`src/rtl/multicycle_controller.sv`:
```
// Moore control FSM for the 16-bit multicycle datapath: sequences fetch, decode and
// the per-class execute/writeback cycles, emitting datapath strobes and selects.
module multicycle_controller (
  input  logic        clk,
  input  logic        rst,
  input  logic [15:0] instruction,
  output logic        PCWrite,
  output logic        PCWriteCond,
  output logic        IorD,
  output logic        DM,
  output logic        MemRead,
  output logic        MemWrite,
  output logic        IRWrite,
  output logic        ARS,
  output logic        RegWrite,
  output logic        IMS,
  output logic        NI,
  output logic [2:0]  ALUop,
  output logic [1:0]  PCSrc,
  output logic [1:0]  MemToReg
);

  typedef enum logic [3:0] {
    StFetch, StDecode, StLdMem, StLdWb, StStMem, StJmp, StBrz,
    StCExec, StCWb, StIExec, StIWb
  } state_e;

  state_e     state_q, state_d;
  logic [3:0] opcode_q;
  logic [2:0] func_q;
  logic [3:0] opcode;
  logic [2:0] c_alu_op;
  logic       unused_fields;

  assign opcode        = instruction[15:12];
  assign unused_fields = ^instruction[11:3];

  // Opcode/func are latched while leaving DECODE so later outputs depend on registers only.
  always_ff @(posedge clk or negedge rst) begin
    if (!rst) begin
      state_q  <= StFetch;
      opcode_q <= '0;
      func_q   <= '0;
    end else begin
      state_q <= state_d;
      if (state_q == StDecode) begin
        opcode_q <= opcode;
        func_q   <= instruction[2:0];
      end
    end
  end

  always_comb begin
    state_d = state_q;
    unique case (state_q)
      StFetch: state_d = StDecode;
      StDecode: begin
        unique casez (opcode)
          4'b0000: state_d = StLdMem;
          4'b0001: state_d = StStMem;
          4'b0010: state_d = StJmp;
          4'b0100: state_d = StBrz;
          4'b1000: state_d = StCExec;
          4'b11??: state_d = StIExec;
          default: state_d = StFetch;
        endcase
      end
      StLdMem: state_d = StLdWb;
      StCExec: state_d = StCWb;
      StIExec: state_d = StIWb;
      default: state_d = StFetch;
    endcase
  end

  always_comb begin
    c_alu_op = 3'b000;
    unique case (func_q)
      3'b001:  c_alu_op = 3'b101;
      3'b010:  c_alu_op = 3'b000;
      3'b011:  c_alu_op = 3'b001;
      3'b100:  c_alu_op = 3'b010;
      3'b101:  c_alu_op = 3'b011;
      3'b110:  c_alu_op = 3'b100;
      default: c_alu_op = 3'b000;
    endcase
  end

  // Outputs are forced low combinationally while reset is asserted.
  always_comb begin
    PCWrite     = 1'b0;
    PCWriteCond = 1'b0;
    IorD        = 1'b0;
    DM          = 1'b0;
    MemRead     = 1'b0;
    MemWrite    = 1'b0;
    IRWrite     = 1'b0;
    ARS         = 1'b0;
    RegWrite    = 1'b0;
    IMS         = 1'b0;
    NI          = 1'b0;
    ALUop       = 3'b000;
    PCSrc       = 2'b00;
    MemToReg    = 2'b00;
    if (rst) begin
      unique case (state_q)
        StFetch: begin
          MemRead = 1'b1;
          IRWrite = 1'b1;
          NI      = 1'b1;
          PCWrite = 1'b1;
        end
        StDecode: ARS = 1'b1;
        StLdMem: begin
          DM      = 1'b1;
          MemRead = 1'b1;
        end
        StLdWb: begin
          ARS      = 1'b1;
          MemToReg = 2'b01;
          RegWrite = 1'b1;
        end
        StStMem: begin
          DM       = 1'b1;
          MemWrite = 1'b1;
          ARS      = 1'b1;
        end
        StJmp: begin
          PCSrc   = 2'b01;
          PCWrite = 1'b1;
        end
        StBrz: begin
          ARS         = 1'b1;
          ALUop       = 3'b001;
          PCSrc       = 2'b10;
          PCWriteCond = 1'b1;
        end
        StCExec: begin
          ARS   = 1'b1;
          ALUop = c_alu_op;
        end
        StCWb: begin
          ALUop = c_alu_op;
          unique case (func_q)
            3'b000: RegWrite = 1'b1;
            3'b111: RegWrite = 1'b0;
            default: begin
              ARS      = 1'b1;
              MemToReg = 2'b10;
              RegWrite = 1'b1;
            end
          endcase
        end
        StIExec: begin
          ARS   = 1'b1;
          IMS   = 1'b1;
          ALUop = {1'b0, opcode_q[1:0]};
        end
        StIWb: begin
          ARS      = 1'b1;
          IMS      = 1'b1;
          ALUop    = {1'b0, opcode_q[1:0]};
          MemToReg = 2'b10;
          RegWrite = 1'b1;
        end
        default: ;
      endcase
    end
  end

endmodule

```
`config.mk`:
```
export PLATFORM = ihp-sg13g2
export DESIGN_NAME = multicycle_controller
export DESIGN_NICKNAME = d
export VERILOG_FILES = /design/src/rtl/multicycle_controller.sv
export SDC_FILE = /design/constraint.sdc
export NUM_CORES = 1
export LEC_CHECK = 0
export ABC_AREA = 1
export BUFFER_PORTS_ARGS = -buffer_cell sg13g2_buf_2
export CAP_MARGIN = 20
export CORE_AREA = 20 20 83 86
export DETAILED_ROUTE_END_ITERATION = 8
export DIE_AREA = 0 0 103 106
export PLACE_DENSITY = 0.59
export SLEW_MARGIN = 25
export SYNTH_ARGS = -nofsm -noshare
export SYNTH_HDL_FRONTEND = slang
export SYNTH_SLANG_ARGS = --single-unit
```
`constraint.sdc`:
```
create_clock -name clk -period 1.3 [get_ports clk]
set_input_delay 0.13 -clock clk [delete_from_list [all_inputs] [get_ports clk]]
set_output_delay 0.13 -clock clk [all_outputs]
set_load 0.02 [all_outputs]
```
==> results of run 1 <==
## power breakdown
| group | switching [mW] | internal [mW] | total (mW) |
|---|---|---|---|
| combinational | 0.347 | 0.199 | 0.546 |
| clock | 0.0572 | 0.0481 | 0.105 |
| sequential | 0.0709 | 0.542 | 0.613 |
## cell type report
class,count,area (um2)
multi-input combinational,73,628
clock buffer,3,27.2
clock inverter,1,5.44
inverter,23,129
sequential,9,441
tie,1,7.26
fill,270,2290
timing repair buffer,28,249
## synth_stat cells, types with 2 or more instances
library cell | instances | share of area (%)
a21oi_1 | 11 | 8.0
buf_1 | 3 | 1.8
dfrbpq_1 | 9 | 36
inv_1 | 21 | 9.2
inv_2 | 2 | 1.2
nand2_1 | 15 | 8.8
nand2_2 | 3 | 2.6
nand3_1 | 10 | 7.3
nor2_1 | 16 | 9.4
nor2_2 | 2 | 1.8
o21ai_1 | 10 | 7.3
## registers in the layout (all words and copies together), names as in the netlist
name / count
state_q: 4
func_q: 3
opcode_q: 2
## critical path, delay by kind of cell, from the launching register on
family	cells	cell delay [ps]
compound gates	2	200
buf+inv	2	180
flops	1	230
simple gates	2	210
## layer usage
layer | vias to the layer above | GRT usage, %
Metal1 | 400 | -
Metal2 | 328 | 8.60
Metal3 | 6 | 6.09
Metal4 | 0 | 0
Metal5 | - | 0
## layout by cell type, fill, tap and decap left out
cell       n
a21oi_1   11
inv_2      2
mux2_1     1
nand2b_1   1
nor2_2     2
nand3_1   10
nand2_2    3
or2_1      1
tielo      1
nor3_1     1
nor2b_1    1
inv_1     22
buf_1      3
dfrbpq_1   9
o21ai_1   10
nand2_1   15
nor2_1    16
buf_2     28
a21o_1     1
## final timing paths
path                                          from                 endpoint  cells after the start
max                           state_q[0]$_DFF_PN0_                 ALUop[1]                      6
min                                 instruction[0]    func_q[0]$_DFFE_PN0P_                      3
max reg2reg                   state_q[0]$_DFF_PN0_    func_q[1]$_DFFE_PN0P_                      6
min reg2reg                opcode_q[0]$_DFFE_PN0P_  opcode_q[0]$_DFFE_PN0P_                      2
max in group asynchronous                      rst     state_q[3]$_DFF_PN0_                      2
min in group asynchronous                      rst    func_q[2]$_DFFE_PN0P_                      2
## cell families (layout without fill, tap and decap cells)
group	count (synthesis)	count (layout)	synth area share, %
mux	1	1	1.46
buf+inv	27	55	13.3
compound gates	22	22	16.4
flops	9	9	35.5
simple gates	50	50	32.7
other cells	1	1	0.585
==> run_results.csv, run 1 <==
group,metric,value,unit
pwr,peakVddDrop,16.8,mV
place,dpl_cell_area,1450,um2
logic_synthesis,syn_inst,110,
worst_setup_path,arrival,970,ps
layout,areaGrowthSynthToFinish,19.7,%
clock_tree,cts_tree,"built",
timing,hold-worst-slack,153,ps
place,place_inst,134,
die,core-area,3770,um2
clock_tree,cts.sinks,9,
worst_setup_path,crit_path_max_incr_delay,230,ps
timing,hold_viol,0,
detailed_routing,post_drt_via_cell_ratio,5.32,
timing,tightest_slew,141,ps
timing,fin_crit,1100,ps
timing,drv_fanout,0,
clock_tree,cts_buffers,3,
clock_tree,hold_buffers,0,
detailed_routing,totalWireLength,2.72,mm
layout,layout.cells.non_filler,138,
global_route,grt_pass1_vias,769,
global_route,grtUsageTotal,3.58,%
detailed_routing,metal4WireLength,11,um
detailed_routing,top_layer_used,"Metal4",
worst_setup_path,endpoint_kind,"output port",
run,maxCapViolCount,0,
die,fp.dieW,103,um
logic_synthesis,synth.yosys.warnings,1,
timing,finalSetupTns,0,ps
worst_setup_path,rrSetupSlack,410,ps
worst_setup_path,crit_chain,"inv_1 > nand2_1 > a21oi_1 > nand3_1 > o21ai_1 > buf_2",
pwr,power_density,851,nW/um2
die,dieArea,10900,um2
global_route,grt.overflow.total,0,
worst_setup_path,cp_slowest_cell,"dfrbpq_1",
global_route,grt_max_degree,9,
status,status,"complete, no violations",
clock_tree,cts_root_buf,"buf_2",
die,tap_cells,0,
place,gp_congestion,0.543,
detailed_routing,wl_per_cell,19.7,um
worst_setup_path,crit_fanout,6,
place,port-buffer-count,25,
timing,period_share,84.9,%
timing,rsz0062_at_grt,"no",
pwr,finalPower,1.26,mW
logic_synthesis,synth-main-ff-cell,"dfrbpq_1",
layout,diodes,0,
place,dpl.hpwl,2.41,mm
logic_synthesis,syn_nets,128,
timing,worst_slack,197,ps
detailed_routing,firstDrtPassIters,4,
global_route,antenna_found_initial,0,
worst_setup_path,worst-setup-path-type,"reg -> out",
layout,fin_nets,157,
logic_synthesis,ys_seq_area_share,35.5,%
timing,report.final.slew_viol_count,0,
global_route,grt_pass1_wl,4.41,mm
clock_tree,clockBufferDepth,2,
die,rows,16,
die,initial_utilization,32.9,%
worst_setup_path,cp.required,1170,ps
die,num_io_pins,36,
place,dpl_worst_slack,363,ps
worst_setup_path,cp-start-kind,"flop",
timing,setup_viol,0,
logic_synthesis,netlist_area,1240,um2
detailed_routing,wl_metal3,1.34,mm
detailed_routing,drc_errors,0,
clock_tree,clk_latency,150,ps
detailed_routing,metal2Wirelength,1.38,mm
logic_synthesis,synth_cell_types,19,
detailed_routing,drtAntennaViolNets,0,
die,fp.dieH,106,um
clock_tree,postCtsSetupBuffers,0,
timing,fmaxAchievable,906,MHz
hold_path,min_path_type,"in -> reg",
clock_tree,ctsResizeCount,0,
layout,postLayoutCoreUtil,39.4,%
layout,drive_gt1_share,25.4,%
detailed_routing,drtIter0Drc,37,
logic_synthesis,syn_area_per_cell,11.3,um2
layout,stdcell_area,1490,um2
timing,fin_skew,3.41,ps
logic_synthesis,ys_ff_latch,9,
clock_tree,clk_pin_slew,60,ps
detailed_routing,via_count,734,
clock_tree,htreeDepth,1,
timing,relSlewSlack,94.4,%
pwr,leakage,144,nW
Power figures use the tool's default switching activity.
==> run 2, diff against run 1 <==
--- a/config.mk
+++ b/config.mk
@@ -11,7 +11,7 @@
 export CORE_AREA = 20 20 83 86
 export DETAILED_ROUTE_END_ITERATION = 8
 export DIE_AREA = 0 0 103 106
-export PLACE_DENSITY = 0.59
+export PLACE_DENSITY = 0.61
 export SLEW_MARGIN = 25
 export SYNTH_ARGS = -nofsm -noshare
 export SYNTH_HDL_FRONTEND = slang
==> constraint.sdc (replaced) <==
create_clock -name clk -period 0.9 [get_ports clk]
set_input_delay 0.09 -clock clk [delete_from_list [all_inputs] [get_ports clk]]
set_output_delay 0.09 -clock clk [all_outputs]
set_load 0.02 [all_outputs]
==> run 2 against run 1 <==
  * The run now ends with negative setup slack unresolved
  * Clock power rose by 48%
  * Sequential power rose by 49%
  * Design area increased by 21%
  * Routed wire length grew 13%
==> run_results.csv, run 2 (synthesis results as in run 1) <==
group,metric,value,unit
layout,largest_register,"state_q",
timing,tightest_slew,184,ps
hold_path,min_path_type,"in -> reg",
timing,report.final.slew_viol_count,0,
global_route,antenna_found_initial,0,
die,dieArea,10900,um2
detailed_routing,via_count,802,
die,num_io_pins,36,
layout,diodes,0,
global_route,grt_pass1_vias,803,
hold_path,hp-start,"instruction[0]",
layout,mostFrequentLayoutCell,"buf_2",
timing,setup_viol,18,
worst_setup_path,cp.required,810,ps
timing,fin_skew,1.60,ps
hold_path,hold_depth,3,
timing,hold_viol,0,
layout,final_cell_mix,"buf_2 (28), nor2_2 (12), inv_1 (12), inv_2 (11), nand2_2 (11)",
worst_setup_path,cp_slowest_cell,"dfrbpq_2",
timing,relSlewSlack,92.6,%
global_route,grt_max_degree,9,
worst_setup_path,arrival,940,ps
worst_setup_path,reg2reg_to,"state_q[0]$_DFF_PN0_",
timing,fin_crit,1030,ps
clock_tree,htreeDepth,1,
detailed_routing,firstDrtPassIters,4,
worst_setup_path,r2r-start,"state_q[3]$_DFF_PN0_",
clock_tree,clockBufferDepth,2,
timing,drv_fanout,0,
place,dpl.hpwl,2.34,mm
global_route,grtUsageTotal,3.86,%
detailed_routing,drtIter0Drc,48,
place,port-buffer-count,25,
layout,fill_cells,239,
clock_tree,cts_tree,"built",
die,fp.dieH,106,um
timing,fmaxAchievable,968,MHz
die,fp.dieW,103,um
pwr,peakVddDrop,7.75,mV
clock_tree,cts_root_buf,"buf_2",
worst_setup_path,rrSetupSlack,-30,ps
place,place_inst,136,
clock_tree,clk_pin_slew,50,ps
timing,worst_slack,-133,ps
layout,layout.cells.non_filler,151,
layout,areaGrowthSynthToFinish,44.7,%
worst_setup_path,crit_path_max_incr_delay,220,ps
run,maxCapViolCount,0,
layout,largest_reg_flops,4,
detailed_routing,totalWireLength,3.07,mm
layout,top_regs,"state_q: 4 flops, func_q: 3 flops, opcode_q: 2 flops",
pwr,finalPower,2.16,mW
worst_setup_path,worst-setup-path-type,"reg -> out",
timing,period_share,115,%
pwr,power_density,1200,nW/um2
worst_setup_path,endpoint_kind,"output port",
layout,drive_gt1_share,51.0,%
die,rows,16,
detailed_routing,drc_errors,0,
timing,rsz0062_at_grt,"yes",
die,tap_cells,0,
hold_path,min_to,"func_q[0]$_DFFE_PN0P_",
worst_setup_path,crit_fanout,4,
clock_tree,cts.sinks,9,
status,failed_checks,"negative setup slack",
worst_setup_path,cp-start-kind,"flop",
global_route,grt_pass1_wl,4.69,mm
worst_setup_path,ff2ff_path_depth,7,
worst_setup_path,crit_chain,"inv_2 > nand2_1 > nor2_2 > buf_1 > nand2_2 > nand3_1 > buf_2",
detailed_routing,wl_per_cell,20.4,um
die,initial_utilization,32.9,%
die,core-area,3770,um2
place,gp_congestion,0.555,
detailed_routing,post_drt_via_cell_ratio,5.31,
detailed_routing,drtAntennaViolNets,0,
layout,fin_nets,170,
pwr,leakage,136,nW
clock_tree,clk_latency,160,ps
clock_tree,cts_buffers,3,
global_route,grt.overflow.total,0,
status,status,"complete, but fails checks",
run 2: changes by cell type in the layout (fill, tap and decap cells not counted), sizes merged:
cell | before | now
buf | 31 | 44
run 2: worst max-delay path by stage:
stage,startpoint,to,slack [ps]
final,state_q[3]$_DFF_PN0_,ALUop[0],-130
after global routing,state_q[3]$_DFF_PN0_,ARS,-190
after CTS,state_q[2]$_DFF_PN0_,ALUop[1],-90
after detailed placement,state_q[3]$_DFF_PN0_,ARS,30
after global placement,state_q[0]$_DFF_PN0_,ALUop[2],30
after floorplan,state_q[3]$_DFF_PN0_,DM,60
run 2: metrics by stage:
| step | cell area [um2] | setup WS [ps] | setup TNS (ps) | util (%) | hold WS (ps) |
|---|---|---|---|---|---|
| after floorplan | 1240 | 59.4 | 0 | - | 187 |
| after global placement | 1470 | 27.7 | 0 | 38.9 | 266 |
| after detailed placement | 1470 | 34.2 | 0 | 38.9 | 272 |
| after CTS | 1650 | -90.2 | -583 | 43.7 | 105 |
| after global routing | 1800 | -186 | -2500 | 47.6 | 99.2 |
| final | 1800 | -133 | -1180 | 47.6 | 106 |
run 2: power breakdown:
group	switching (mW)	total [mW]	internal [mW]
logic	0.624	1.09	0.464
clock network	0.0852	0.155	0.0695
registers	0.119	0.915	0.796
total	0.828	2.16	1.33
run 2: critical path, delay by kind of cell, from the launching register on:
family        cells  cell delay, ps
flops             1             220
buf+inv           3             230
simple gates      4             320
run 2: layout make-up:
cell class	instances	area [um2]	area share, %
Tie cell	1	7.26	0.404
Clock buffer	3	27.2	1.52
Timing Repair Buffer	41	441	24.5
Clock inverter	1	5.44	0.303
Inverter	23	151	8.38
Sequential cell	9	448	24.9
Multi-Input combinational cell	73	717	39.9
run 2: routing by layer:
metal   vias up  global-route usage (%)  share of wire, %  routed length (um)
Metal1      427                       -                 -                   -
Metal2      365                    9.98                54                1670
Metal3       10                    6.06                44                1360
Metal4        0                       0               1.3                  41
Metal5        -                       0                 0                   0
run 2: timing repair:
action / CTS / global route
gates resized for setup: 26 / 23
endpoints found under the setup margin: 16 / 25
cloned: 0 / 0
hold buffers: 0 / 0
pin swaps: 7 / 10
setup buffers: 7 / 7
==> run 3, diff against run 2 <==
--- a/config.mk
+++ b/config.mk
@@ -8,10 +8,11 @@
 export ABC_AREA = 1
 export BUFFER_PORTS_ARGS = -buffer_cell sg13g2_buf_2
 export CAP_MARGIN = 20
-export CORE_AREA = 20 20 83 86
+export CORE_AREA = 24 24 87 90
 export DETAILED_ROUTE_END_ITERATION = 8
-export DIE_AREA = 0 0 103 106
+export DIE_AREA = 0 0 111 114
 export PLACE_DENSITY = 0.61
+export SKIP_CTS_REPAIR_TIMING = 1
 export SLEW_MARGIN = 25
 export SYNTH_ARGS = -nofsm -noshare
 export SYNTH_HDL_FRONTEND = slang
==> run 3 against run 2 <==
  * The run still ends with negative setup slack unresolved
  * Sequential power is essentially flat
  * Total power decreased by 3.1%
  * Highest routed layer unchanged
  * Clock skew fell by 1.3 ps
  * Largest cell class unchanged
  * First-iteration DRC count grew 13%
  * Flip-flop and latch count unchanged
  * Fmax is 5.8% higher
  * Worst hold slack improved by 9.6 ps
  * Combinational power decreased by 6%
  * Utilization decreased by 2.8 points
==> run_results.csv, run 3 (synthesis results as in run 1) <==
group,metric,value,unit
layout,mostFrequentLayoutCell,"buf_2",
detailed_routing,wl_metal3,1.36,mm
place,port-buffer-count,25,
die,rows,16,
pwr,leakage,139,nW
status,failed_checks,"negative setup slack",
worst_setup_path,arrival,890,ps
timing,finalSetupTns,-510,ps
timing,fin_skew,0.299,ps
die,initial_utilization,32.6,%
place,dpl_cell_area,1460,um2
detailed_routing,drtAntennaViolNets,0,
pwr,peakVddDrop,12.6,mV
global_route,grtUsageTotal,3.06,%
detailed_routing,drtIter0Drc,54,
pwr,pwr-share-comb,49.0,%
detailed_routing,drc_errors,0,
timing,fin_crit,976,ps
layout,fill_cells,254,
timing,worst_slack,-76.5,ps
timing,hold_viol,0,
die,fp.dieH,114,um
detailed_routing,totalWireLength,3.06,mm
worst_setup_path,worst-setup-path-type,"reg -> out",
clock_tree,clk_pin_slew,50,ps
layout,seq_area,448,um2
pwr,pwr-share-seq,43.9,%
global_route,grt_pass1_wl,4.36,mm
clock_tree,htreeDepth,1,
die,tap_cells,0,
clock_tree,cts_buffers,3,
global_route,grt_max_degree,7,
detailed_routing,firstDrtPassIters,4,
layout,diodes,0,
run,maxCapViolCount,0,
timing,relSlewSlack,93.5,%
clock_tree,cts_tree,"built",
detailed_routing,metal2Wirelength,1.67,mm
timing,drv_fanout,0,
detailed_routing,wl_per_cell,20.8,um
clock_tree,cts_root_buf,"buf_2",
detailed_routing,via_count,784,
layout,drive_gt1_share,47.6,%
layout,areaGrowthSynthToFinish,37.3,%
timing,rsz0062_at_grt,"yes",
status,status,"complete, but fails checks",
layout,largest_reg_flops,4,
pwr,power_density,1230,nW/um2
pwr,p_clk_share,7.1,%
timing,setup_viol,11,
die,core-area,3800,um2
timing,report.final.slew_viol_count,0,
clock_tree,clk_latency,150,ps
worst_setup_path,cp.required,810,ps
die,dieArea,12700,um2
layout,fin_nets,166,
worst_setup_path,cp-start-kind,"flop",
detailed_routing,metal4WireLength,41,um
layout,postLayoutCoreUtil,44.8,%
pwr,finalPower,2.09,mW
timing,hold-worst-slack,116,ps
place,dpl.hpwl,2.46,mm
place,gp_congestion,0.544,
die,num_io_pins,36,
layout,final_cell_mix,"buf_2 (29), inv_1 (15), nand2_2 (12), nor2_2 (11)",
timing,tightest_slew,163,ps
global_route,grt_pass1_vias,758,
timing,fmaxAchievable,1020,MHz
pwr,power.share.switching,38.9,%
worst_setup_path,endpoint_kind,"output port",
global_route,grt.overflow.total,0,
clock_tree,clockBufferDepth,2,
global_route,antenna_found_initial,0,
die,fp.dieW,111,um
detailed_routing,post_drt_via_cell_ratio,5.33,
layout,multi_input_area,706,um2
timing,period_share,108,%
hold_path,min_path_type,"in -> reg",
clock_tree,cts.sinks,9,
worst_setup_path,crit_fanout,5,
layout,top_regs,"state_q: 4 flops, func_q: 3 flops, opcode_q: 2 flops",
pwr,switchingPower,0.813,mW
layout,largest_register,"state_q",
pwr,p_int,1.28,mW
layout,stdcell_area,1700,um2
run 3: stage by stage:
stage | setup WS [ps] | std cells
2_1_floorplan | 59.4 | 110
3_3_place_gp | 21.3 | 135
3_5_place_dp | 6.37 | 135
4_1_cts | -178 | 139
5_1_grt | -157 | 147
6_report | -76.5 | 147
run 3: worst paths after layout:
| path | start | end | slack (ps) | cells past startpoint |
|---|---|---|---|---|
| setup / recovery | state_q[1]$_DFF_PN0_ | ARS | -80 | 6 |
| hold / removal | instruction[0] | func_q[0]$_DFFE_PN0P_ | 120 | 3 |
| setup reg to reg | state_q[2]$_DFF_PN0_ | func_q[2]$_DFFE_PN0P_ | 40 | 5 |
| hold reg to reg | opcode_q[1]$_DFFE_PN0P_ | opcode_q[1]$_DFFE_PN0P_ | 300 | 2 |
| max in group asynchronous | rst | func_q[1]$_DFFE_PN0P_ | 530 | 2 |
| min in group asynchronous | rst | state_q[3]$_DFF_PN0_ | 320 | 2 |
run 3: area by class of cell:
cell class | instances | area share [%]
Multi-Input combinational cell | 73 | 41.4
Clock inverter | 1 | 0.319
Clock buffer | 3 | 1.60
Sequential cell | 9 | 26.3
Tie cell | 1 | 0.426
Inverter | 23 | 8.52
Timing Repair Buffer | 37 | 21.4
run 3: layer usage:
metal / part of all wire [%] / GRT usage [%] / up-vias
Metal2: 54 / 7.21 / 351
Metal4: 1.3 / 0 / 0
Metal3: 44 / 5.26 / 12
Metal5: 0 / 0 / -
Metal1: - / - / 421
run 3: power by group through the flow:
stage,Sequential [mW],Combinational [mW],Clock (mW)
after detailed placement,0.891,0.814,0
after floorplan,0.866,0.593,0
after global routing,0.939,1.15,0.168
after global placement,0.892,0.807,0
after CTS,0.883,0.818,0.151
final,0.917,1.02,0.148
run 3: worst max-delay path, cell delays in order, from the launching register on:
cell,delay (ps)
dfrbpq_2,220
inv_2,40
nand2_2,90
a21oi_2,110
nor2_1,60
a21oi_1,90
buf_2,120
